## config.mk

```make
export PLATFORM = asap7
export DESIGN_NAME = alarme_cinto_seq
export DESIGN_NICKNAME = d
export VERILOG_FILES = /design/src/rtl/alarme_cinto_seq.sv
export SDC_FILE = /design/constraint.sdc
export NUM_CORES = 1
export LEC_CHECK = 0
export CAP_MARGIN = 20
export CELL_PAD_IN_SITES_DETAIL_PLACEMENT = 1
export CELL_PAD_IN_SITES_GLOBAL_PLACEMENT = 1
export CORE_MARGIN = 2
export CORE_UTILIZATION = 50
export CORNER = WC
export DETAILED_ROUTE_END_ITERATION = 7
export DONT_BUFFER_PORTS = 1
export PLACE_DENSITY_LB_ADDON = 0.2
export SYNTH_ARGS = -nofsm -noshare
export SYNTH_HDL_FRONTEND = slang
export SYNTH_SLANG_ARGS = --single-unit
```

## constraint.sdc

```tcl
# times in ps, capacitances in fF
create_clock -name clk -period 660 [get_ports clk]
set_input_delay 33 -clock clk [delete_from_list [all_inputs] [get_ports clk]]
set_output_delay 33 -clock clk [all_outputs]
set_load 3 [all_outputs]
```

## src/rtl/alarme_cinto_seq.sv

```systemverilog
// -----------------------------------------------------------------------------
// alarme_cinto_seq
//
// Seatbelt reminder sequencer. Synchronizes and debounces the raw cabin sensors
// (seat occupied, belt latched, ignition), then escalates the reminder while a
// driver is seated with the ignition on and the belt unlatched:
//   MONITOR -> AVISO (steady lamp) -> ALERTA (blinking lamp + buzzer)
//           -> SILENCIO (steady lamp, buzzer off)
// Latching the belt drops back to MONITOR; ignition off drops to DESLIGADO.
//
// Ports
//   clk        in   single clock, rising edge
//   rst        in   synchronous, active-high reset
//   motorista  in   raw seat-occupied sensor (asynchronous to clk)
//   cinto      in   raw belt-latched sensor (asynchronous to clk)
//   ignicao    in   raw ignition sensor (asynchronous to clk)
//   luz        out  dashboard warning lamp
//   buzina     out  buzzer enable
//   estado     out  current state (debug): 0 DESLIGADO, 1 MONITOR, 2 AVISO,
//                   3 ALERTA, 4 SILENCIO
// -----------------------------------------------------------------------------
module alarme_cinto_seq #(
    parameter int DEB_CYC    = 4,
    parameter int T_AVISO    = 16,
    parameter int T_ALERTA   = 64,
    parameter int BLINK_HALF = 4
) (
    input  logic       clk,
    input  logic       rst,
    input  logic       motorista,
    input  logic       cinto,
    input  logic       ignicao,
    output logic       luz,
    output logic       buzina,
    output logic [2:0] estado
);

    localparam logic [2:0] DESLIGADO = 3'd0;
    localparam logic [2:0] MONITOR   = 3'd1;
    localparam logic [2:0] AVISO     = 3'd2;
    localparam logic [2:0] ALERTA    = 3'd3;
    localparam logic [2:0] SILENCIO  = 3'd4;

    localparam int TMR_MAX = (T_AVISO > T_ALERTA) ? T_AVISO : T_ALERTA;
    localparam int TMR_W   = $clog2(TMR_MAX + 1);
    localparam int DEB_W   = $clog2(DEB_CYC + 1);
    localparam int BLK_W   = $clog2(BLINK_HALF + 1);

    localparam logic [TMR_W-1:0] TMR_SAT     = TMR_W'(TMR_MAX);
    localparam logic [TMR_W-1:0] AVISO_LAST  = TMR_W'(T_AVISO - 1);
    localparam logic [TMR_W-1:0] ALERTA_LAST = TMR_W'(T_ALERTA - 1);
    localparam logic [DEB_W-1:0] DEB_LAST    = DEB_W'(DEB_CYC - 1);
    localparam logic [BLK_W-1:0] BLK_LAST    = BLK_W'(BLINK_HALF - 1);

    // Bit order used throughout the input path: {motorista, cinto, ignicao}
    logic [2:0] raw;
    logic [2:0] sync_p0;
    logic [2:0] sync_p1;
    logic [2:0] deb;

    logic       m_d;
    logic       c_d;
    logic       i_d;
    logic       cond;

    logic [2:0]       state;
    logic [2:0]       state_nxt;
    logic [TMR_W-1:0] timer;
    logic             blink;
    logic [BLK_W-1:0] blink_cnt;

    assign raw = {motorista, cinto, ignicao};

    // ---- stage p0/p1: two-flop synchronizer ----
    always_ff @(posedge clk) begin
        if (rst) begin
            sync_p0 <= 3'b000;
            sync_p1 <= 3'b000;
        end else begin
            sync_p0 <= raw;
            sync_p1 <= sync_p0;
        end
    end

    // ---- debouncer: accept a new level only after DEB_CYC consecutive disagreeing edges ----
    for (genvar k = 0; k < 3; k++) begin : g_deb
        logic [DEB_W-1:0] cnt;
        logic             q;

        always_ff @(posedge clk) begin
            if (rst) begin
                cnt <= '0;
                q   <= 1'b0;
            end else if (sync_p1[k] == q) begin
                // Any agreeing edge restarts the count, so short glitches are dropped.
                cnt <= '0;
            end else if (cnt == DEB_LAST) begin
                q   <= sync_p1[k];
                cnt <= '0;
            end else begin
                cnt <= cnt + DEB_W'(1);
            end
        end

        assign deb[k] = q;
    end

    assign m_d  = deb[2];
    assign c_d  = deb[1];
    assign i_d  = deb[0];
    assign cond = m_d & ~c_d & i_d;

    // ---- FSM next state: earlier branches take priority ----
    always_comb begin
        state_nxt = state;
        if (!i_d) begin
            state_nxt = DESLIGADO;
        end else if (state == DESLIGADO) begin
            state_nxt = MONITOR;
        end else if (((state == AVISO) || (state == ALERTA) || (state == SILENCIO)) && !cond) begin
            // Belt latched (or seat empty) beats a timer expiry on the same edge.
            state_nxt = MONITOR;
        end else if ((state == MONITOR) && cond) begin
            state_nxt = AVISO;
        end else if ((state == AVISO) && (timer == AVISO_LAST)) begin
            state_nxt = ALERTA;
        end else if ((state == ALERTA) && (timer == ALERTA_LAST)) begin
            state_nxt = SILENCIO;
        end else if (state > SILENCIO) begin
            // Unused encodings recover to the idle state.
            state_nxt = DESLIGADO;
        end
    end

    // ---- state register and dwell timer ----
    always_ff @(posedge clk) begin
        if (rst) begin
            state <= DESLIGADO;
            timer <= '0;
        end else begin
            state <= state_nxt;
            if (state_nxt != state) begin
                timer <= '0;
            end else if (timer != TMR_SAT) begin
                timer <= timer + TMR_W'(1);
            end
        end
    end

    // ---- blink phase: starts lit on ALERTA entry, held lit outside ALERTA ----
    always_ff @(posedge clk) begin
        if (rst) begin
            blink     <= 1'b1;
            blink_cnt <= '0;
        end else if ((state == ALERTA) && (state_nxt == ALERTA)) begin
            if (blink_cnt == BLK_LAST) begin
                blink     <= ~blink;
                blink_cnt <= '0;
            end else begin
                blink_cnt <= blink_cnt + BLK_W'(1);
            end
        end else begin
            blink     <= 1'b1;
            blink_cnt <= '0;
        end
    end

    // ---- output decode of registered state ----
    always_comb begin
        luz    = 1'b0;
        buzina = 1'b0;
        case (state)
            AVISO:    luz = 1'b1;
            ALERTA: begin
                luz    = blink;
                buzina = 1'b1;
            end
            SILENCIO: luz = 1'b1;
            default: begin
                luz    = 1'b0;
                buzina = 1'b0;
            end
        endcase
    end

    assign estado = state;

endmodule

```

# Word level (Yosys, flattened, before mapping)
# Cells that the tools add are included.
# classes
n_addsub	5
order_cmp	1
n_eq_ne	16
n_mux	9
bitwise	8
n_reduce_logical	19
# op_table
cell	count
3-bit by 2-bit == test with 1-bit output (second input constant)	7
3-bit two-way mux	7
3-bit by 1-bit adder with 3-bit output (second input constant)	4
3-bit OR reduction	4
7-bit by 1-bit adder with 7-bit output (second input constant)	1
7-bit by 4-bit == test with 1-bit output (second input constant)	1
7-bit by 6-bit == test with 1-bit output (second input constant)	1
7-bit inequality test (second input constant)	1
1-bit inverter	6
2-bit AND reduction	3
2-bit OR reduction	3
1-bit logical AND	5
1-bit == test	3
3-bit by 1-bit == test with 1-bit output (second input constant)	1
3-bit == test (second input constant)	1
3-bit > comparator (second input constant)	1
3-bit logical NOT	1
3-bit inequality test	1
1-bit AND	2
1-bit logical OR	2
1-bit one-hot mux with 2 select lines	1
1-bit logical NOT	1
1-bit two-way mux	1
# word_totals
register_bits	32
input_bits	5
out_inout_bits	5

# Logic depth before layout (Yosys ltp)
# Gate-level depths: netlist of run 1.
# logic_depth
ltp_word	12
ltp_mapped	7
depth_no_buf	6

# Worst setup path before layout of run 1
# Ideal clock, no wire load.
# synth_timing
kind	register -> register
start	reg timer[0]
end	reg timer[5]
arrival_ps	463.2
required_ps	630.0
slack_ps	166.7
path_stages_with_launch	7
n_path_buf	0
cell_sequence	DFFHQNx1 -> OR4x1 -> OR5x1 -> AOI221x1 -> AO221x2 -> XNOR2x1 -> AND4x2
# synth_via
elab_chain_cells	10
elab_cells_between_ends	14
# synth_lines
element	line	rtl
start: declaration	68	logic [TMR_W-1:0] timer;
start signal: assignment	145	timer <= timer + TMR_W'(1);
7-bit by 6-bit == test with 1-bit output	127	end else if ((state == ALERTA) && (timer == ALERTA_LAST)) begin
1-bit logical AND	127	
3-bit two-way mux	127	
3-bit two-way mux	125	end else if ((state == AVISO) && (timer == AVISO_LAST)) begin
3-bit two-way mux	123	end else if ((state == MONITOR) && cond) begin
3-bit two-way mux	120	end else if (((state == AVISO) || (state == ALERTA) || (state == SILENCIO)) && !cond) begin
3-bit two-way mux	118	end else if (state == DESLIGADO) begin
3-bit two-way mux	116	if (!i_d) begin
3-bit inequality test	142	if (state_nxt != state) begin
2-bit OR reduction (no source line)	n/a	
# Parallel ways exist; a longest one is shown, timed or not.
# A chain may end at the register's enable or synchronous reset.

# Final worst setup path of run 1
# Ends and elaborated chain as after synthesis.

==> impl_metrics.yaml, run 1 <==
sta:
  fin_crit_sh_pct: 79.41
  finClkSkew_ps: 6.710
  setup_viol: 0
  period_needed_ps: 524.1
  max_slew.worst_pin.slew_ps: 170.7
  grt_setup_unrepaired: "no"
  max-slew-margin-rel_pct: 46.67
  slew_violations: 0
  tns_ps: 0
  hold_viol_final: 0
  whs_ps: 7.092
  clock.fmax_mhz: 1908
final_layout:
  layout_commonest_cell: "DFFHQNx1"
  final_cell_mix: "32 x DFFHQNx1, 15 x INVx1, 14 x BUFx2"
  multi_input_area_um2: 9.346
  diodes: 0
  areaGrowthSynthToFinish_pct: 9.012
  fin_util_pct: 58.78
  fin_nets: 155
  fill_cells: 263
  register_area_um2: 9.331
  final_layout_size_suffix_gt1_share_pct: 36.67
worst_hold_path:
  hold_class: "input pin to flop"
  hp-start: "rst"
  hold_end: "sync_p1[1]$_SDFF_PP0_"
  whs_path_depth: 3
route:
  drcViolationCount: 0
  antenna_left: 0
  num_vias: 1170
  dr.pass1.iters: 2
  drt-initial-drc-count: 22
  drt-total-wl_um: 300
  avgRoutedWirePerCell_um: 1.546
  vias_per_cell: 6.031
clock_tree:
  clock_latency_ps: 74
  cts_max_level: 2
  cts_made_buffers: 5
  clock-sinks: 32
  path_clk_slew_ps: 43
  cts_tree: "built"
  cts_resized: 0
  max-clock-path-buffers: 2
  ctsRootBufferMaster: "BUFx2"
setup_path:
  worstPathMaxFanout: 7
  crit_chain: "OR4x1 -> OR5x1 -> AOI221x1 -> AO221x2 -> XNOR2x1 -> AND4x2"
  worstRegToRegCells: 6
  worstSetupStartpointType: "flop"
  worstSetupEndpointType: "flop"
  worst_ep_required_time_ps: 716
  critical_path_class: "flop to flop"
  cp_slowest_cell: "DFFHQNx1"
  critPathArrivalTime_ps: 581
  max_stage_delay_ps: 116
  reg2reg_to: "timer[5]$_SDFFE_PP0P_"
  r2r_slack_ps: 136
  r2r-start: "timer[0]$_SDFFE_PP0P_"
placed_design:
  io_buffers: 0
  place_hpwl_um: 221.2
  globalplace.congestion: 0.5126
power_and_ir_drop:
  p_total_uw: 74.82
  irDropWorstVdd_uv: 861.0
  power.density_mw_per_mm2: 3421
  power_leakage_uw: 0.2688
yosys:
  ys.warnings.count: 1
  synthAdderAreaFrac_pct: 0
  syn_area_um2: 20.06
  synth-seq-area-share_pct: 46.51
  synth_compound_area_share_pct: 9.084
  synth_xor_area_share_pct: 9.666
  ys_ff_latch: 32
  ys_types: 23
  syn_area_per_cell_um2: 0.1393
  synth_cells: 144
  synth_comb_area_leader: "simple AND/OR/NAND/NOR gates"
  syn-num-nets: 149
  yosys.area_share.simple_pct: 27.83
grt:
  grtUsageTotal_pct: 3.721
  grt_max_degree: 19
  grt_pass1_vias: 1187
  grt_pass1_wl_um: 520
  grt_overflow: 0
status:
  status: "completed"
floorplanning:
  dieArea_um2: 106.8
  die_w_um: 10.33
  num_io_pins: 10
  num_rows: 22
  start_util_pct: 53.92
  core_region_area_um2: 37.21
  dieHeight_um: 10.33
flow_run:
  maxCapViolCount: 0
[layout make-up]
class | instances | share of cell area [%]
multi-input cells | 87 | 42.73
flip-flops and latches | 32 | 42.67
well taps | 44 | 5.867
repair buffers | 9 | 3.000
inverters | 15 | 3.000
clock buffers | 7 | 2.733
[metrics by stage]
step | setup WS (ps) | std cells | cell area (um2)
5_1_grt | 121.9 | 194 | 21.87
6_report | 135.9 | 194 | 21.87
3_3_place_gp | 149.1 | 178 | 20.62
2_1_floorplan | 166.7 | 144 | 20.06
4_1_cts | 134.8 | 194 | 21.87
3_5_place_dp | 136.3 | 178 | 20.62
[how the worst max path moves through the flow]
stage                       endpoint  slack (ps)             startpoint
6_report       timer[5]$_SDFFE_PP0P_         136  timer[0]$_SDFFE_PP0P_
5_1_grt        timer[5]$_SDFFE_PP0P_         122  timer[0]$_SDFFE_PP0P_
4_1_cts        timer[5]$_SDFFE_PP0P_         135  timer[0]$_SDFFE_PP0P_
3_5_place_dp   timer[5]$_SDFFE_PP0P_         136  timer[0]$_SDFFE_PP0P_
3_3_place_gp   timer[5]$_SDFFE_PP0P_         149  timer[0]$_SDFFE_PP0P_
2_1_floorplan  timer[5]$_SDFFE_PP0P_         167  timer[0]$_SDFFE_PP0P_
[metal layers]
| metal | global-route usage [%] | wire length [um] | part of all wire (%) | up-vias |
|---|---|---|---|---|
| M1 | - | - | - | 488 |
| M2 | 7.008 | 116 | 39 | 639 |
| M3 | 7.321 | 148 | 49 | 37 |
| M4 | 2.452 | 29 | 9.7 | 6 |
| M5 | 1.374 | 6 | 2.0 | 0 |
| M6 | 0 | 0 | 0 | 0 |
| M7 | 0 | 0 | 0 | - |
[cells in the mapped netlist]
| library cell | n | share of area [%] |
|---|---|---|
| OR3x1 | 8 | 3.5 |
| NAND2x1 | 9 | 3.9 |
| NOR2x1 | 6 | 2.6 |
| OA211x2 | 8 | 4.7 |
| AND4x1 | 3 | 1.5 |
| DFFHQNx1 | 32 | 47 |
| OR4x1 | 3 | 1.5 |
| AND4x2 | 5 | 2.9 |
| AOI221x1 | 1 | 1.0 |
| XNOR2x2 | 3 | 2.4 |
| XOR2x2 | 8 | 6.4 |
| AO221x2 | 1 | 0.80 |
| AND3x1 | 10 | 4.4 |
| OR5x1 | 1 | 0.58 |
| OR2x2 | 2 | 0.87 |
| NOR3x1 | 1 | 0.80 |
| OAI22x1 | 1 | 0.73 |
| AND2x2 | 12 | 5.2 |
| OAI21x1 | 1 | 0.58 |
| INVx1 | 15 | 3.3 |
| BUFx2 | 10 | 3.6 |
| XNOR2x1 | 1 | 0.87 |
| AO21x1 | 3 | 1.3 |
[report_power, final]
group	switching, uW	internal, uW
registers	0.898	45.8
logic	1.49	2.23
clock network	13.8	10.3
total	16.2	58.3
[what timing repair did]
item | 4_1_cts | 5_1_grt
setup buffers | 0 | 0
hold endpoints to repair | 8 | 0
hold buffers | 9 | 0
[registers in the layout, summed over array words and instances, names as in the netlist]
signal	count
blink	1
blink_cnt	3
c_d	1
estado	3
g_deb.cnt	9
g_deb.q	2
sync_p0	3
sync_p1	3
timer	7
[critical path: cells and delay by family, from the launching register on]
family          cells  cell delay, ps
simple gates        3             256
flops               1             116
compound gates      2              85
xor+xnor            1              50
[kinds of logic after synthesis]
family / Yosys count
AO/OA/AOI/OAI: 15
XOR/XNOR: 12
buffers and inverters: 25
flip-flops: 32
AND/OR/NAND/NOR: 60
Power figures use the tool's default switching activity.
==> inputs of run 2 (changes only) <==
==> constraint.sdc (replaced) <==
# times in ps, capacitances in fF
create_clock -name clk -period 528 [get_ports clk]
set_input_delay 26.4 -clock clk [delete_from_list [all_inputs] [get_ports clk]]
set_output_delay 26.4 -clock clk [all_outputs]
set_load 3 [all_outputs]
==> run 2 against run 1 <==
Against the previous run: register-to-register slack got worse by 100 ps; worst setup slack got worse by 100 ps; sequential share of layout area fell by 1.2 points; clock power rose by 25%; global-route usage fell by 0.085 points; critical path type unchanged; cell area rose by 2.8%; combinational power rose by 53%; clock skew fell by 0.34 ps; die area did not move; utilization rose by 1.6 points; largest power group unchanged; via count rose by 3.4%.
==> impl_metrics.yaml, run 2 (synthesized netlist as in run 1, its figures left out) <==
power_and_ir_drop:
  p_total_uw: 94.24
  power.density_mw_per_mm2: 4192
  power_leakage_uw: 0.2783
  irDropWorstVdd_uv: 1332
  switching_power_uw: 20.36
  power_frac_seq_pct: 61.6
  clkPwrFrac_pct: 32.1
  p_int_uw: 73.60
  p_sw_share_pct: 21.61
  comb_power_share_pct: 6.3
sta:
  period_needed_ps: 494.0
  fin_ws_ps: 33.98
  clock.fmax_mhz: 2024
  setup_viol: 0
  max_slew.worst_pin.slew_ps: 166.7
  slew_violations: 0
  finClkSkew_ps: 6.372
  whs_ps: 5.494
  hold_viol_final: 0
  max-slew-margin-rel_pct: 47.91
  fin_crit_sh_pct: 93.57
  grt_setup_unrepaired: "no"
  tns_ps: 0
route:
  dr.pass1.iters: 2
  drt-initial-drc-count: 22
  wl_m2_um: 113
  avgRoutedWirePerCell_um: 1.493
  vias_per_cell: 5.961
  drt-total-wl_um: 303
  wl_m4_um: 32
  num_vias: 1210
  drcViolationCount: 0
  wl_m3_um: 150
  antenna_left: 0
clock_tree:
  cts_resized: 0
  cts_max_level: 2
  path_clk_slew_ps: 44
  cts_setup_buffers: 0
  clock-sinks: 32
  cts_tree: "built"
  max-clock-path-buffers: 2
  ctsRootBufferMaster: "BUFx2"
  postCtsHoldBufs: 11
  clock_latency_ps: 73
  cts_made_buffers: 5
final_layout:
  largest_register_ffs: 9
  final_cell_mix: "32 x DFFHQNx1, 24 x BUFx2, 15 x INVx1"
  stdcell_count: 203
  layout_commonest_cell: "DFFHQNx1"
  diodes: 0
  areaGrowthSynthToFinish_pct: 12.06
  regMostFlops: "g_deb.cnt"
  fin_nets: 163
  final_layout_size_suffix_gt1_share_pct: 40.25
  top_regs: "g_deb.cnt (9), timer (7)"
setup_path:
  worstSetupStartpointType: "flop"
  critical_path_class: "flop to flop"
  cp_slowest_cell: "DFFHQNx1"
  worstPathMaxFanout: 7
  worst_ep_required_time_ps: 585
  max_stage_delay_ps: 105
  crit_chain: "OR4x1 -> OR5x1 -> AOI221x1 -> AO221x2 -> XNOR2x1 -> AND4x2"
  critPathArrivalTime_ps: 551
  worstSetupEndpointType: "flop"
grt:
  grt_pass1_wl_um: 517
  grt_overflow: 0
  grt_max_degree: 19
  grt_pass1_vias: 1247
  grtUsageTotal_pct: 3.636
floorplanning:
  core_region_area_um2: 37.21
  die_w_um: 10.33
  num_rows: 22
  dieHeight_um: 10.33
  num_io_pins: 10
  start_util_pct: 53.92
  dieArea_um2: 106.8
status:
  status: "completed"
worst_hold_path:
  hold_class: "input pin to flop"
placed_design:
  globalplace.congestion: 0.5131
  post-place-ws_ps: 38.22
  dp.cells: 182
  place_hpwl_um: 221.7
  io_buffers: 0
flow_run:
  maxCapViolCount: 0
[run 2: cell types whose count changed in the layout (fill, tap and decap cells not counted)]
cell | before | now
BUFx2 | 14 | 24
BUFx4f | 2 | 1
[run 2: area by class of cell]
type	count	area (um2)
Clock buffer	8	0.6269
Inverter	15	0.6561
Sequential cell	32	9.331
Multi-Input combinational cell	87	9.346
Timing Repair Buffer	17	1.239
Fill cell	277	14.73
Tap cell	44	1.283
[run 2: critical path, delay by kind of cell (launching register included)]
kind,cells,cell delay [ps]
simple gates,3,236
compound gates,2,87
xor+xnor,1,50
flops,1,105
[run 2: path summary, 6_finish.rpt]
check / slack, ps / end / depth (start not counted) / startpoint
hold / removal: 5 / sync_p0[0]$_SDFF_PP0_ / 3 / ignicao
hold reg to reg: 67 / sync_p1[2]$_SDFF_PP0_ / 1 / sync_p0[2]$_SDFF_PP0_
setup reg to reg: 34 / timer[0]$_SDFFE_PP0P_ / 6 / timer[2]$_SDFFE_PP0P_
setup / recovery: 34 / timer[0]$_SDFFE_PP0P_ / 6 / timer[2]$_SDFFE_PP0P_
[run 2: routing by layer]
| layer | global-route usage (%) | part of all wire [%] |
|---|---|---|
| M7 | 0 | 0 |
| M6 | 0 | 0 |
| M5 | 1.145 | 2.3 |
| M4 | 2.266 | 11 |
| M3 | 7.405 | 50 |
| M2 | 6.833 | 37 |
[run 2: metrics by stage]
stage	util, %	cell area, um2
finish	60.42	22.48
global route	60.42	22.48
CTS	60.03	22.34
detailed placement	56.19	20.91
global placement	56.19	20.91
floorplan	-	20.06
[run 2: power by group through the flow]
stage | logic, uW | registers, uW | clock network, uW
global placement | 4.37 | 60.4 | 0
floorplan | 3.80 | 60.6 | 0
CTS | 5.78 | 58.0 | 30.8
global route | 6.22 | 58.1 | 32.4
detailed placement | 4.53 | 60.4 | 0
finish | 5.96 | 58.0 | 30.2
==> inputs of run 3 (changes only) <==
--- a/config.mk
+++ b/config.mk
@@ -9,8 +9,9 @@
 export CELL_PAD_IN_SITES_DETAIL_PLACEMENT = 1
 export CELL_PAD_IN_SITES_GLOBAL_PLACEMENT = 1
 export CORE_MARGIN = 2
-export CORE_UTILIZATION = 50
+export CORE_UTILIZATION = 52
 export CORNER = WC
+export CTS_BUF_LIST = BUFx2_ASAP7_75t_R BUFx4_ASAP7_75t_R BUFx8_ASAP7_75t_R
 export DETAILED_ROUTE_END_ITERATION = 7
 export DONT_BUFFER_PORTS = 1
 export PLACE_DENSITY_LB_ADDON = 0.2
==> run 3 against run 2 <==
Against the previous run: non-clock buffer count grew 1; critical path type unchanged; sequential power is essentially flat; via count is 3.0% lower; first-iteration DRC count down 36%; die area down 2.4%; combinational power is 1% higher; sequential cell count unchanged; highest routed layer unchanged; worst setup slack improved by 2.9 ps; register-to-register slack improved by 3 ps; largest cell class unchanged; global-route usage is 0.30 points higher; largest power group unchanged; count of clock-buffer cells in the layout is 1 lower.
==> impl_metrics.yaml, run 3 (synthesized netlist as in run 1, its figures left out) <==
sta:
  setup_viol: 0
  finClkSkew_ps: 6.565
  clock.fmax_mhz: 2036
  period_needed_ps: 491.1
  grt_setup_unrepaired: "no"
  max-slew-margin-rel_pct: 46.78
  fin_crit_sh_pct: 93.02
  hold_viol_final: 0
  slew_violations: 0
  max_slew.worst_pin.slew_ps: 170.3
  tns_ps: 0
floorplanning:
  die_w_um: 10.21
  dieArea_um2: 104.3
  start_util_pct: 54.86
  num_io_pins: 10
  core_region_area_um2: 36.57
  num_rows: 22
  dieHeight_um: 10.21
route:
  avgRoutedWirePerCell_um: 1.517
  wl_m2_um: 116
  vias_per_cell: 5.783
  wl_m3_um: 158
  routed.top_layer: "M5"
  drt-total-wl_um: 308
  antenna_left: 0
  drt-initial-drc-count: 14
  wl_m4_um: 27
  drcViolationCount: 0
  num_vias: 1174
  dr.pass1.iters: 4
clock_tree:
  cts_made_buffers: 5
  path_clk_slew_ps: 44
  max-clock-path-buffers: 2
  cts_max_level: 2
  cts_tree: "built"
  clock_latency_ps: 74
  cts_resized: 0
  clock-sinks: 32
  ctsRootBufferMaster: "BUFx2"
  cts_setup_buffers: 0
placed_design:
  place_hpwl_um: 222.5
  io_buffers: 0
  globalplace.congestion: 0.5077
power_and_ir_drop:
  power_frac_seq_pct: 58.7
  irDropWorstVdd_uv: 1557
  comb_power_share_pct: 6.1
  clkPwrFrac_pct: 35.3
  p_sw_share_pct: 20.81
  switching_power_uw: 20.59
  power_leakage_uw: 0.2821
  power.density_mw_per_mm2: 4371
  p_int_uw: 78.09
status:
  status: "completed"
final_layout:
  regMostFlops: "g_deb.cnt"
  top_regs: "g_deb.cnt (9), timer (7)"
  largest_register_ffs: 9
  final_layout_size_suffix_gt1_share_pct: 40.25
  layout_commonest_cell: "DFFHQNx1"
  diodes: 0
  fin_nets: 164
  fin_util_pct: 61.92
  fill_cells: 274
  areaGrowthSynthToFinish_pct: 12.86
  final_cell_mix: "32 x DFFHQNx1, 23 x BUFx2, 15 x INVx1"
grt:
  grt_max_degree: 19
  grt_overflow: 0
  grtUsageTotal_pct: 3.940
  grt_pass1_wl_um: 528
  grt_pass1_vias: 1256
setup_path:
  worst_ep_required_time_ps: 585
  critical_path_class: "flop to flop"
  critPathArrivalTime_ps: 549
  worstSetupStartpointType: "flop"
  worstPathMaxFanout: 7
  worstSetupEndpointType: "flop"
flow_run:
  maxCapViolCount: 0
worst_hold_path:
  hold_class: "input pin to flop"
-- run 3: cell type report --
cell class / instances / area [um2] / area share [%]
clock buffers: 7 / 0.7144 / 3.155
inverters: 15 / 0.6561 / 2.898
multi-input cells: 87 / 9.346 / 41.28
flip-flops and latches: 32 / 9.331 / 41.21
well taps: 44 / 1.283 / 5.666
repair buffers: 18 / 1.312 / 5.795
-- run 3: path summary, 6_finish.rpt --
check,from,endpoint,slack (ps),cells past startpoint
max,timer[2]$_SDFFE_PP0P_,timer[5]$_SDFFE_PP0P_,37,6
min,rst,g_deb[2].cnt[1]$_SDFF_PP0_,12,2
max reg2reg,timer[2]$_SDFFE_PP0P_,timer[5]$_SDFFE_PP0P_,37,6
min reg2reg,sync_p0[0]$_SDFF_PP0_,sync_p1[0]$_SDFF_PP0_,69,1
-- run 3: per-stage QoR --
step	cells	setup WS (ps)	total power, uW	instance area [um2]	hold slack (ps)
6_report	203	36.86	98.96	22.64	11.58
5_1_grt	203	21.88	101.4	22.64	10.90
4_1_cts	201	35.63	99.33	22.50	0.02325
3_5_place_dp	182	38.41	64.87	20.91	21.03
3_3_place_gp	182	44.52	64.75	20.91	20.75
2_1_floorplan	144	34.74	64.44	20.06	36.03
-- run 3: metal layers --
| metal | vias to the layer above | track usage, % |
|---|---|---|
| M1 | 506 | - |
| M2 | 635 | 6.998 |
| M3 | 25 | 8.627 |
| M4 | 8 | 2.345 |
| M5 | 0 | 1.105 |
| M6 | 0 | 0 |
| M7 | - | 0 |
-- run 3: power by group through the flow --
stage	sequential [uW]	combinational (uW)	clock, uW
6_report	58.0	6.02	34.9
5_1_grt	58.1	6.38	36.9
4_1_cts	58.0	5.81	35.5
3_5_place_dp	60.4	4.45	0
3_3_place_gp	60.4	4.37	0
2_1_floorplan	60.6	3.80	0
-- run 3: timing repair --
action,4_1_cts,5_1_grt
setup endpoints to repair,0,0
hold buffers,12,2
endpoints found under the hold margin,8,2
-- run 3: critical path: stages (launching register included) --
cell      delay [ps]
DFFHQNx1         104
OR4x1             73
OR5x1             97
AOI221x1          29
AO221x2           57
XNOR2x1           49
AND4x2            65
